==> src/rtl/edge_generator.sv <==
// edge_generator: turns single-cycle rise/fall requests into a clean output
// level that holds each value for at least HOLD_COUNT cycles. One opposite
// request can wait in a pending slot while a hold window runs.
module edge_generator #(
    parameter int unsigned HOLD_COUNT  = 32,
    parameter logic        RESET_LEVEL = 1'b0
) (
    input  logic clk,
    input  logic reset,
    input  logic rise,
    input  logic fall,
    output logic signal,
    output logic busy,
    output logic dropped
);

    localparam int unsigned CNT_W = (HOLD_COUNT > 1) ? $clog2(HOLD_COUNT) : 1;
    localparam logic [CNT_W-1:0] CNT_LAST = CNT_W'(HOLD_COUNT - 1);

    typedef enum logic {
        IDLE = 1'b0,
        HOLD = 1'b1
    } state_e;

    state_e           state_q, state_d;
    logic             signal_q, signal_d;
    logic [CNT_W-1:0] cnt_q, cnt_d;
    logic             pend_valid_q, pend_valid_d;
    logic             pend_level_q, pend_level_d;
    logic             dropped_q, dropped_d;

    // Pending slot after this cycle's request, before expiry is applied
    logic             pend_v_n;
    logic             pend_l_n;
    logic             req;
    logic             conflict;

    // Request decode: exactly one of rise/fall is a request, both is a conflict
    always_comb begin
        req      = rise ^ fall;
        conflict = rise & fall;
    end

    // State, level, counter, pending slot and dropped-pulse registers
    always_ff @(posedge clk) begin
        if (reset) begin
            state_q      <= IDLE;
            signal_q     <= RESET_LEVEL;
            cnt_q        <= '0;
            pend_valid_q <= 1'b0;
            pend_level_q <= 1'b0;
            dropped_q    <= 1'b0;
        end else begin
            state_q      <= state_d;
            signal_q     <= signal_d;
            cnt_q        <= cnt_d;
            pend_valid_q <= pend_valid_d;
            pend_level_q <= pend_level_d;
            dropped_q    <= dropped_d;
        end
    end

    // Next-state: request handling, pending slot update, window expiry
    always_comb begin
        state_d      = state_q;
        signal_d     = signal_q;
        cnt_d        = cnt_q;
        pend_valid_d = pend_valid_q;
        pend_level_d = pend_level_q;
        dropped_d    = 1'b0;
        pend_v_n     = pend_valid_q;
        pend_l_n     = pend_level_q;

        if (conflict) begin
            dropped_d = 1'b1;
        end

        case (state_q)
            IDLE: begin
                if (req && (rise != signal_q)) begin
                    signal_d = rise;
                    cnt_d    = '0;
                    state_d  = HOLD;
                end
            end
            HOLD: begin
                // Request is judged against the slot as it stands pre-expiry
                if (req) begin
                    if (rise != signal_q) begin
                        if (pend_valid_q) begin
                            dropped_d = 1'b1;
                        end
                        pend_v_n = 1'b1;
                        pend_l_n = rise;
                    end else if (pend_valid_q) begin
                        pend_v_n  = 1'b0;
                        dropped_d = 1'b1;
                    end
                end
                if (cnt_q == CNT_LAST) begin
                    // An empty slot filled this cycle behaves as an idle request
                    cnt_d        = '0;
                    pend_valid_d = 1'b0;
                    if (pend_v_n) begin
                        signal_d = pend_l_n;
                    end else begin
                        state_d = IDLE;
                    end
                end else begin
                    cnt_d        = cnt_q + CNT_W'(1);
                    pend_valid_d = pend_v_n;
                    pend_level_d = pend_l_n;
                end
            end
            default: begin
                state_d = IDLE;
            end
        endcase
    end

    assign signal  = signal_q;
    assign busy    = (state_q == HOLD);
    assign dropped = dropped_q;

endmodule

==> config.mk <==
export PLATFORM = ihp-sg13g2
export DESIGN_NAME = edge_generator
export DESIGN_NICKNAME = d
export VERILOG_FILES = /design/src/rtl/edge_generator.sv
export SDC_FILE = /design/constraint.sdc
export NUM_CORES = 1
export LEC_CHECK = 0
export BUFFER_PORTS_ARGS = -buffer_cell sg13g2_buf_2
export CAP_MARGIN = 0
export CORE_AREA = 20 20 83 86
export DETAILED_ROUTE_END_ITERATION = 16
export DIE_AREA = 0 0 103 106
export PLACE_DENSITY = 0.55
export RECOVER_POWER = 25
export SLEW_MARGIN = 10
export SYNTH_ARGS = -nofsm -noshare
export SYNTH_HDL_FRONTEND = slang
export SYNTH_SLANG_ARGS = --single-unit
==> constraint.sdc <==
create_clock -name clk -period 0.8 [get_ports clk]
set_input_delay 0.04 -clock clk [delete_from_list [all_inputs] [get_ports clk]]
set_output_delay 0.04 -clock clk [all_outputs]
set_load 0.005 [all_outputs]
==> summary.md, run 1 <==
| Metric | Value |
|---|---|
| Distinct cells, synth | 25 |
| Vias in the first global route | 554 |
| Status | finished with violations |
| Diode count | 0 |
| WP data arrival | 0.94 ns |
| Critical path type | register to register |
| Routed Antenna Nets | 0 |
| RSZ-0062 raised after global routing | true |
| Ys flop type | dfrbpq_1 |
| Failing checks | setup timing |
| CTS tree | done |
| Cell internal pwr | between 0.0008 and 0.0009 W |
| Synth warnings | 1 |
| #FFs+latches synth | 10 |
| Peak supply drop | ~2600 uV |
| Sequential Power Share | 68.2% |
| Fin worst setup slack | -0.0726 ns |
| CTS root buf | buf_2 |
| Max-fanout violation count | 0 |
| Drt via density | approximately 5.4 |
| Register area share after synthesis | 46.7% |
| Commonest cells after routing, fill and taps aside | buf_1, buf_2, tiehi |
| Min Clock Period, post-route | about 0.87 ns |
| Drt wl/cell | 17.9 um |
| Clock buffer depth | 2 |
| Power share of the clock group | roughly a fifth |
| Synthesized area | 1050 sq um |
| Final #Nets | 110 |
| Class of the worst hold path | primary input to register |
| Die ar. | ~11,000 sq um |
| GRT Overall Usage | 2.75% |
| Die Y | about 110 um |
| Fin area | 1400 sq um |
| Fmax | between 1 and 1.5 GHz |
| Top post-synthesis cells by area | dfrbpq_1, o21ai_1, a21oi_1 |
| Post-DP HPWL | between 1000 and 1500 um |
| Switch Pwr | ~0.00019 W |
| Core footprint | 3770 sq um |
| CP required | 0.86 ns |
| Well Taps | 0 |
| Starting density of the core | 27.8% |
| Max-cap violation count | 0 |
| Area growth from synthesis to layout | 33.0% |
| Mean area per synthesized cell | between 15 and 20 sq um |
| Worst-margin pin slew | 0.141 ns |
| Place WS | -0.0804 ns |
| Pin count of the biggest net entering global routing | 9 |
| Leading cell type in the layout, fill and taps excluded | buf_1 |
| First-pass GRT wire length | 3230 um |
| Peak fanout along the critical path | 2 |
| Post-placement cell area | 1290 sq um |
| Share of cells above drive strength 1 | 27.6% |
| Clock Latency Late Sink | approximately 0.17 ns |
| Leakage | 153 nW |
| Comb pwr share | 11.7% |
| Util after Layout | a little under two fifths |
| Critical Path End Type | register |
| Endpoints failing setup | 6 |
| Clk pin slew, worst setup/hold paths | approximately 0.07 ns |
| Area leader, netlist | dfrbpq_1 |
| Final setup skew | 0.00492 ns |
| Reg2reg setup slack | -0.07 ns |
| Iteration-0 DRC count of the detailed router | 35 |
| Port buffer count | 6 |
| # DRC | 0 |
| Die extent in x | roughly 100 um |
| Hold Fails Final Rpt | 0 |
| Mapped Cells | 66 |
| TritonCTS Buffers | 3 |
| Tcrit/Tclk final | 109% |
| Grt total ovfl | 0 |
| Initial antenna violation count | 0 |
| Clock sink total | 10 |
| Yosys top cell area share | 46.7% |
| Via count | about 570 |
| Count of final max-slew check failures | 0 |
| Site Rows | 16 |
| Final WL | 1880 um |
| Type of origin of the critical path | register |
| Switching share of power | between 10% and 20% |
| GP Congestion | 0.468 |
| Max H-tree Level | 1 |
| Power Density | 744 nW/um^2 |
| Worst rel slew slack | between 90% and 100% |
| Io pins | 7 |
| Pre-antenna DRT Iters | 4 |
-- Yosys cell counts (2+ instances only) --
library cell / number
o21ai_1: 9
nor2_1: 5
a221oi_1: 2
and2_1: 3
nand2_1: 5
dfrbpq_1: 10
inv_1: 2
a21oi_1: 8
mux2_1: 3
nor2b_1: 4
-- area by class of cell --
| type | count | area (sq um) |
|---|---|---|
| Clock buffer | 4 | 34.5 |
| Fill cell | 251 | 2380 |
| Inverter | 2 | 12.7 |
| Multi-Input combinational cell | 52 | 553 |
| Sequential cell | 10 | 503 |
| Tie cell | 10 | 72.6 |
| Timing Repair Buffer | 27 | 220 |
-- timing repair --
item                                    in CTS  in global routing
cloned                                       0                  0
pin swaps                                    5                  4
resized for setup                            5                  7
setup buffers                                2                  1
hold buffers                                 0                  1
hold endpoints to repair                     0                  2
endpoints found under the setup margin       9                  8
-- routing by layer --
| metal | wire length, um | GRT usage, % |
|---|---|---|
| Metal5 | 0 | 0 |
| Metal4 | 80 | 0 |
| Metal3 | 783 | 3.88 |
| Metal2 | 1010 | 7.68 |
-- critical path: stages, from the launching register on --
cell	delay [ns]
dfrbpq_2	0.20
and4_2	0.19
nand2_2	0.05
mux2_1	0.12
nor2_2	0.06
mux2_1	0.15
-- power groups by stage --
stage               Combinational (W)  Clock, W  Sequential [W]
finish                       0.000122  0.000209        0.000708
global route                 0.000138  0.000250        0.000706
CTS                          0.000114  0.000224        0.000704
detailed placement           0.000110         0        0.000718
global placement             0.000111         0        0.000717
floorplan                   0.0000629         0        0.000721
-- per-stage QoR --
step,total power [W],TNS [ns],hold WS (ns),cells
global route,0.00109,-0.550,0.135,105
CTS,0.00104,-0.208,0.0126,103
detailed placement,0.000828,-0.302,0.208,97
finish,0.00104,-0.168,0.147,105
floorplan,0.000784,-0.119,0.150,75
global placement,0.000828,-0.202,0.209,97
-- registers in the layout (all words and copies together) (netlist names) --
register and count:
busy 1, pend_level_q 1, pend_valid_q 1, cnt_q 5, dropped 1, signal 1
-- final timing paths --
path                  from  endpoint  cells past startpoint
setup / recovery  cnt_q[2]    signal                      5
hold / removal        fall   dropped                      4
setup reg to reg  cnt_q[2]    signal                      5
hold reg to reg   cnt_q[4]  cnt_q[4]                      2
-- logic make-up (layout without fill, tap and decap cells) --
kind of cell	Yosys count	count (layout)	share of synthesized area (%)
multiplexers	4	4	7.09
flip-flops	10	10	46.7
buffers and inverters	3	33	1.73
XOR/XNOR	1	1	1.38
AND/OR/NAND/NOR	27	27	23.9
other	1	10	0.692
AO/OA/AOI/OAI	20	20	18.5
(Power assumes the default switching activity.)
==> run 2: changes to the inputs <==
--- a/config.mk
+++ b/config.mk
@@ -5,12 +5,13 @@
 export SDC_FILE = /design/constraint.sdc
 export NUM_CORES = 1
 export LEC_CHECK = 0
+export ABC_AREA = 1
 export BUFFER_PORTS_ARGS = -buffer_cell sg13g2_buf_2
 export CAP_MARGIN = 0
 export CORE_AREA = 20 20 83 86
 export DETAILED_ROUTE_END_ITERATION = 16
 export DIE_AREA = 0 0 103 106
-export PLACE_DENSITY = 0.55
+export PLACE_DENSITY = 0.54
 export RECOVER_POWER = 25
 export SLEW_MARGIN = 10
 export SYNTH_ARGS = -nofsm -noshare
==> constraint.sdc (replaced) <==
create_clock -name clk -period 0.8 [get_ports clk]
set_input_delay 0.04 -clock clk [delete_from_list [all_inputs] [get_ports clk]]
set_output_delay 0.04 -clock clk [all_outputs]
set_load 0.1 [all_outputs]
==> run 2 against run 1 <==
Compared with the run above: the flow still finishes with violations (setup timing); global-route usage down 0.13 points; combinational power up 70%; design area up 0.26%.
==> summary.md, run 2 <==
| Metric | Value |
|---|---|
| Status | finished with violations |
| Failing checks | setup timing |
| Final #Nets | 119 (+8.2%) |
| Commonest cells post-synth | nand2_1, dfrbpq_1, a21oi_1 |
| Max-fanout violation count | 0 (unchanged) |
| Mean area per synthesized cell | 14.1 sq um (-11%) |
| Top post-synthesis cells by area | dfrbpq_1, nand2_1, a21oi_1 |
| Area growth from synthesis to layout | 37.7% |
| GP Congestion | 0.459 (-1.9%) |
| Starting density of the core | 26.9% (-0.87 points) |
| Drt wl/cell | 16.6 um (-7.3%) |
| Tcrit/Tclk final | 108% (-1.5 points) |
| Yosys top cell area share | 48.2% (+1.5 points) |
| Power Density | 797 nW/um^2 (+7.1%) |
| Register area share after synthesis | 48.2% (+1.5 points) |
| Endpoints failing setup | 8 (+2) |
| First-pass GRT wire length | 3020 um (-6.5%) |
| Largest reg by FF count | cnt_q |
| Clk pin slew, worst setup/hold paths | 0.05 ns (-0.02 ns) |
| Die extent in x | 103 um (unchanged) |
| Synthesized area | 1020 sq um (-3.1%) |
| Share of cells above drive strength 1 | 28.9% (+1.3 points) |
| #FFs+latches synth | 10 (unchanged) |
| Vias in the first global route | 569 (+2.7%) |
| Die ar. | 10,900 sq um (unchanged) |
| Well Taps | 0 (unchanged) |
| Post-DP HPWL | 1380 um (-1.7%) |
| Final setup skew | 0.00490 ns (-0.0000190 ns) |
| Ys flop type | dfrbpq_1 |
| Metal4 Routed Length | 63 um (-21%) |
| Commonest cells after routing, fill and taps aside | buf_1, buf_2, nand2_1 |
| Reg2reg setup slack | -0.06 ns (about the same) |
| Peak supply drop | 4710 uV (+84%) |
| Hold_ws | 0.0510 ns (-0.0958 ns) |
| Metal3 wire len | 728 um (-7.0%) |
| Clock Latency Late Sink | 0.16 ns (about the same) |
| Clock sink total | 10 (unchanged) |
| Place WS | -0.0427 ns (+0.0377 ns) |
| Port buffer count | 6 (unchanged) |
| Leakage | 150 nW (-2.0%) |
| Pin count of the biggest net entering global routing | 9 (unchanged) |
| CTS tree | done |
| Io pins | 7 (unchanged) |
| Total Power | 0.00112 W (+7.4%) |
| # DRC | 0 (unchanged) |
| Wl on Metal2 | 1100 um (+8.4%) |
| Routed Antenna Nets | 0 (unchanged) |
| WHS Path Cells | 2 (-2) |
| Hold EP | cnt_q[3] |
| FF-to-FF End | cnt_q[2] |
| Max-cap violation count | 0 (unchanged) |
| Worst-margin pin slew | 0.214 ns (+0.0734 ns) |
| Peak fanout along the critical path | 5 (+3) |
| Fin worst setup slack | -0.0605 ns (+0.0121 ns) |
| Iteration-0 DRC count of the detailed router | 40 (+14%) |
| CP required | 0.83 ns (-0.03 ns) |
| Synth warnings | 1 (unchanged) |
| Initial antenna violation count | 0 (unchanged) |
| Worst rel slew slack | 91.5% (-2.9 points) |
| WP data arrival | 0.90 ns (-0.04 ns) |
| R2r worst-path depth | 6 (+1) |
| CTS root buf | buf_2 |
| Pre-antenna DRT Iters | 4 (unchanged) |
| Final WL | 1890 um (+0.69%) |
| Hold path start | reset |
| Util after Layout | 37.1% (+0.096 points) |
| Count leader, synth | nand2_1 |
| Critical Path End Type | register |
| Count of final max-slew check failures | 0 (unchanged) |
| Distinct cells, synth | 17 (-32%) |
| Clock buffer depth | 2 (unchanged) |
| Mapped Cells | 72 (+9.1%) |
| RSZ-0062 raised after global routing | true |
| Largest register FFs | 5 (unchanged) |
| GRT Overall Usage | 2.62% (-0.13 points) |
| Die Y | 106 um (unchanged) |
| Diode count | 0 (unchanged) |
| Critical path type | register to register |
| Leading cell type in the layout, fill and taps excluded | buf_1 |
| Max H-tree Level | 1 (unchanged) |
| Type of origin of the critical path | register |
| Grt total ovfl | 0 (unchanged) |
| Class of the worst hold path | primary input to register |
| Core footprint | 3770 sq um (unchanged) |
| TritonCTS Buffers | 3 (unchanged) |
| Area leader, netlist | dfrbpq_1 |
| Site Rows | 16 (unchanged) |
| Post-CTS Hold Buffers | 0 (unchanged) |
| Via count | 566 (+0.18%) |
| Worst r2r src | signal |
| Hold Fails Final Rpt | 0 (unchanged) |
| Min Clock Period, post-route | 0.860 ns (-0.0121 ns) |
| Fmax | 1.16 GHz (+1.4%) |
| Drt via density | 4.96 (-7.7%) |
-- run 2: what timing repair did --
action / in CTS / in global routing
endpoints found under the setup margin: 7 / 10
pin swaps: 2 / 8
gates resized for setup: 4 / 6
setup buffers: 6 / 4
endpoints found under the hold margin: 0 / 0
-- run 2: cell families after synthesis --
logic type,after synthesis,synth area share [%]
simple gates,34,28.2
buf+inv,8,4.82
compound gates,18,16.6
flops,10,48.2
other cells,1,0.714
xor+xnor,1,1.43
-- run 2: where the power goes --
group          internal [W]  switching (W)  total [W]
registers          0.000705      0.0000105   0.000716
logic             0.0000752       0.000133   0.000208
clock network     0.0000885       0.000103   0.000191
total              0.000869       0.000246    0.00112
-- run 2: worst max-delay path by stage --
stage | endpoint | cells after the start | start | slack (ns)
final | cnt_q[2] | 6 | signal | -0.06
after global routing | cnt_q[2] | 6 | signal | -0.14
after CTS | cnt_q[2] | 6 | signal | -0.05
after detailed placement | cnt_q[2] | 6 | signal | -0.04
after global placement | cnt_q[2] | 6 | signal | -0.01
after floorplan | signal | 9 | signal | -0.11
-- run 2: through the flow --
stage	area [sq um]	std cells	setup TNS, ns
CTS	1360	112	-0.141
global placement	1270	104	-0.0159
floorplan	1090	81	-0.490
finish	1400	114	-0.255
detailed placement	1270	104	-0.0849
global route	1400	114	-0.920
-- run 2: cell type report --
| type | count | area (sq um) |
|---|---|---|
| Sequential cell | 10 | 494 |
| Inverter | 8 | 50.8 |
| Multi-Input combinational cell | 53 | 513 |
| Fill cell | 258 | 2380 |
| Timing Repair Buffer | 29 | 234 |
| Tie cell | 10 | 72.6 |
| Clock buffer | 4 | 34.5 |
-- run 2: critical path: stages, from the launching register on --
cell and delay, ns:
dfrbpq_2 0.22, inv_2 0.03, nand3_1 0.05, nand3_1 0.18, inv_2 0.11, a22oi_1 0.08, nor3_2 0.07
-- run 2: layer usage --
layer / track usage (%) / vias up / share of wire [%]
Metal1: - / 320 / -
Metal2: 6.85 / 233 / 58
Metal3: 4.05 / 13 / 39
Metal4: 0 / 0 / 3.3
Metal5: 0 / - / 0
==> run 3: changes to the inputs <==
--- a/config.mk
+++ b/config.mk
@@ -11,7 +11,8 @@
 export CORE_AREA = 20 20 83 86
 export DETAILED_ROUTE_END_ITERATION = 16
 export DIE_AREA = 0 0 103 106
-export PLACE_DENSITY = 0.54
+export HOLD_SLACK_MARGIN = 0.08
+export PLACE_DENSITY = 0.48
 export RECOVER_POWER = 25
 export SLEW_MARGIN = 10
 export SYNTH_ARGS = -nofsm -noshare
==> run 3 against run 2 <==
Compared with the run above: first-iteration DRC count fell by 53%; critical path depth rose by 1; clock power fell by 3%; wire length fell by 0.74%; final cell count fell by 1.8%; the flow still finishes with violations (setup timing); sequential power barely moved; worst setup slack improved by 0.013 ns.
==> summary.md, run 3 (synthesis results as in run 2) <==
| Metric | Value |
|---|---|
| Status | finished with violations |
| Failing checks | setup timing |
| Die extent in x | 103 um (unchanged) |
| Endpoints failing setup | 5 (-3) |
| Min Clock Period, post-route | 0.847 ns (-0.0133 ns) |
| Type of origin of the critical path | register |
| Vias in the first global route | 583 (+2.5%) |
| Setup TNS Final | -0.0892 ns (+0.166 ns) |
| Peak supply drop | 3230 uV (-31%) |
| CTS tree | done |
| Site Rows | 16 (unchanged) |
| Wl on Metal2 | 1150 um (+4.6%) |
| Largest register FFs | 5 (unchanged) |
| Critical Path End Type | register |
| CP required | 0.85 ns (+0.02 ns) |
| Power Density | 782 nW/um^2 (-1.9%) |
| Fmax | 1.18 GHz (+1.6%) |
| Pin count of the biggest net entering global routing | 9 (unchanged) |
| Io pins | 7 (unchanged) |
| Clk pin slew, worst setup/hold paths | 0.07 ns (+0.02 ns) |
| Metal3 wire len | 714 um (-1.9%) |
| Total Power | 0.00111 W (-0.34%) |
| # DRC | 0 (unchanged) |
| Diode count | 0 (unchanged) |
| Drt wl/cell | 16.8 um (+1.0%) |
| GRT Overall Usage | 2.64% (+0.019 points) |
| Clock buffer depth | 2 (unchanged) |
| Count of final max-slew check failures | 0 (unchanged) |
| Register area | 495 sq um (+0.37%) |
| Cell internal pwr | 0.000859 W (-1.1%) |
| Worst-margin pin slew | 0.218 ns (+0.00401 ns) |
| Post-DP HPWL | 1390 um (+0.65%) |
| Final #Nets | 118 (-0.84%) |
| Max-cap violation count | 0 (unchanged) |
| Multi-input combinational cell area | 523 sq um (+1.8%) |
| Pre-antenna DRT Iters | 4 (unchanged) |
| Area growth from synthesis to layout | 39.8% |
| Critical path type | register to register |
| Hold Fails Final Rpt | 0 (unchanged) |
| Commonest cells after routing, fill and taps aside | buf_1, buf_2, nand2_1, tiehi, dfrbpq_1 |
| Switch Pwr | 0.000252 W (+2.5%) |
| Starting density of the core | 26.9% (unchanged) |
| Tcrit/Tclk final | 106% (-1.7 points) |
| Fin area | 1420 sq um (+1.6%) |
| First-pass GRT wire length | 3130 um (+3.8%) |
| Final setup skew | 0.00594 ns (+0.00103 ns) |
| Clock sink total | 10 (unchanged) |
| Grt total ovfl | 0 (unchanged) |
| WP data arrival | 0.89 ns (about the same) |
| TritonCTS Buffers | 3 (unchanged) |
| Fillers | 260 (+0.78%) |
| CTS root buf | buf_2 |
| Max-fanout violation count | 0 (unchanged) |
| Clock Latency Late Sink | 0.16 ns (about the same) |
| Metal4 Routed Length | 12 um (-81%) |
| Final std cells w/o fill | 112 (-1.8%) |
| Number of instances in the placed design | 102 (-1.9%) |
| Largest reg by FF count | cnt_q |
| Max H-tree Level | 1 (unchanged) |
| Comb pwr share | 19.0% (+0.3 points) |
| Iteration-0 DRC count of the detailed router | 19 (-53%) |
| Sequential Power Share | 64.4% (+0.2 points) |
| Peak fanout along the critical path | 5 (unchanged) |
| Class of the worst hold path | primary input to register |
| Drt via density | 5.00 (+0.71%) |
| Fin worst setup slack | -0.0472 ns (+0.0133 ns) |
| Share of cells above drive strength 1 | 31.3% (+2.3 points) |
| Core footprint | 3770 sq um (unchanged) |
| Die ar. | 10,900 sq um (unchanged) |
| Initial antenna violation count | 0 (unchanged) |
| Power share of the clock group | 16.7% (-0.5 points) |
| Final WL | 1880 um (-0.74%) |
| Via count | 560 (-1.1%) |
| Post-placement cell area | 1250 sq um (-1.4%) |
| Leakage | 150 nW (+0.13%) |
| Routed Antenna Nets | 0 (unchanged) |
| RSZ-0062 raised after global routing | true |
| Hold_ws | 0.153 ns (+0.102 ns) |
| Well Taps | 0 (unchanged) |
| Port buffer count | 6 (unchanged) |
| GP Congestion | 0.453 (-1.3%) |
| Leading cell type in the layout, fill and taps excluded | buf_1 |
| Switching share of power | 22.7% (+0.62 points) |
| Worst rel slew slack | 91.3% (-0.16 points) |
| Die Y | 106 um (unchanged) |
run 3: repair_timing:
item,CTS,global route
resized for setup,4,11
setup endpoints to repair,6,10
hold buffers,2,0
gates cloned,0,0
hold endpoints to repair,4,0
setup buffers,3,3
pin swaps,4,5
run 3: layout make-up:
class | instances | area share (%)
Inverter | 8 | 3.58
Sequential cell | 10 | 34.9
Clock buffer | 3 | 1.92
Timing Repair Buffer | 28 | 17.8
Tie cell | 10 | 5.11
Multi-Input combinational cell | 53 | 36.8
run 3: worst max-delay path: stages, from the launching register on:
cell and delay (ns):
dfrbpq_2 0.22, inv_2 0.03, nand3_1 0.05, nand3_1 0.15, inv_2 0.08, buf_1 0.09
nand2_2 0.05, a21oi_2 0.06
run 3: power groups by stage:
stage	registers, W	clock network [W]	logic, W
floorplan	0.000771	0	0.0000754
CTS	0.000715	0.000195	0.000189
global placement	0.000726	0	0.000178
global route	0.000715	0.000212	0.000232
finish	0.000715	0.000185	0.000211
detailed placement	0.000727	0	0.000177
run 3: stage by stage:
step                util [%]  worst slack, ns
finish                  37.6          -0.0472
global route            37.6           -0.104
CTS                     35.8          -0.0361
detailed placement      33.2          -0.0277
global placement        33.2          -0.0180
floorplan                  -           -0.110
run 3: path summary, 6_finish.rpt:
kind | from | to | slack [ns] | cells past startpoint
max | signal | cnt_q[4] | -0.05 | 7
min | reset | signal | 0.15 | 4
max reg2reg | signal | cnt_q[4] | -0.05 | 7
min reg2reg | pend_level_q | pend_level_q | 0.30 | 2
run 3: routing by layer:
layer / track usage, % / part of all wire, % / up-vias
Metal4: 0 / 0.64 / 0
Metal2: 7.68 / 61 / 240
Metal5: 0 / 0 / -
Metal1: - / - / 316
Metal3: 3.52 / 38 / 4
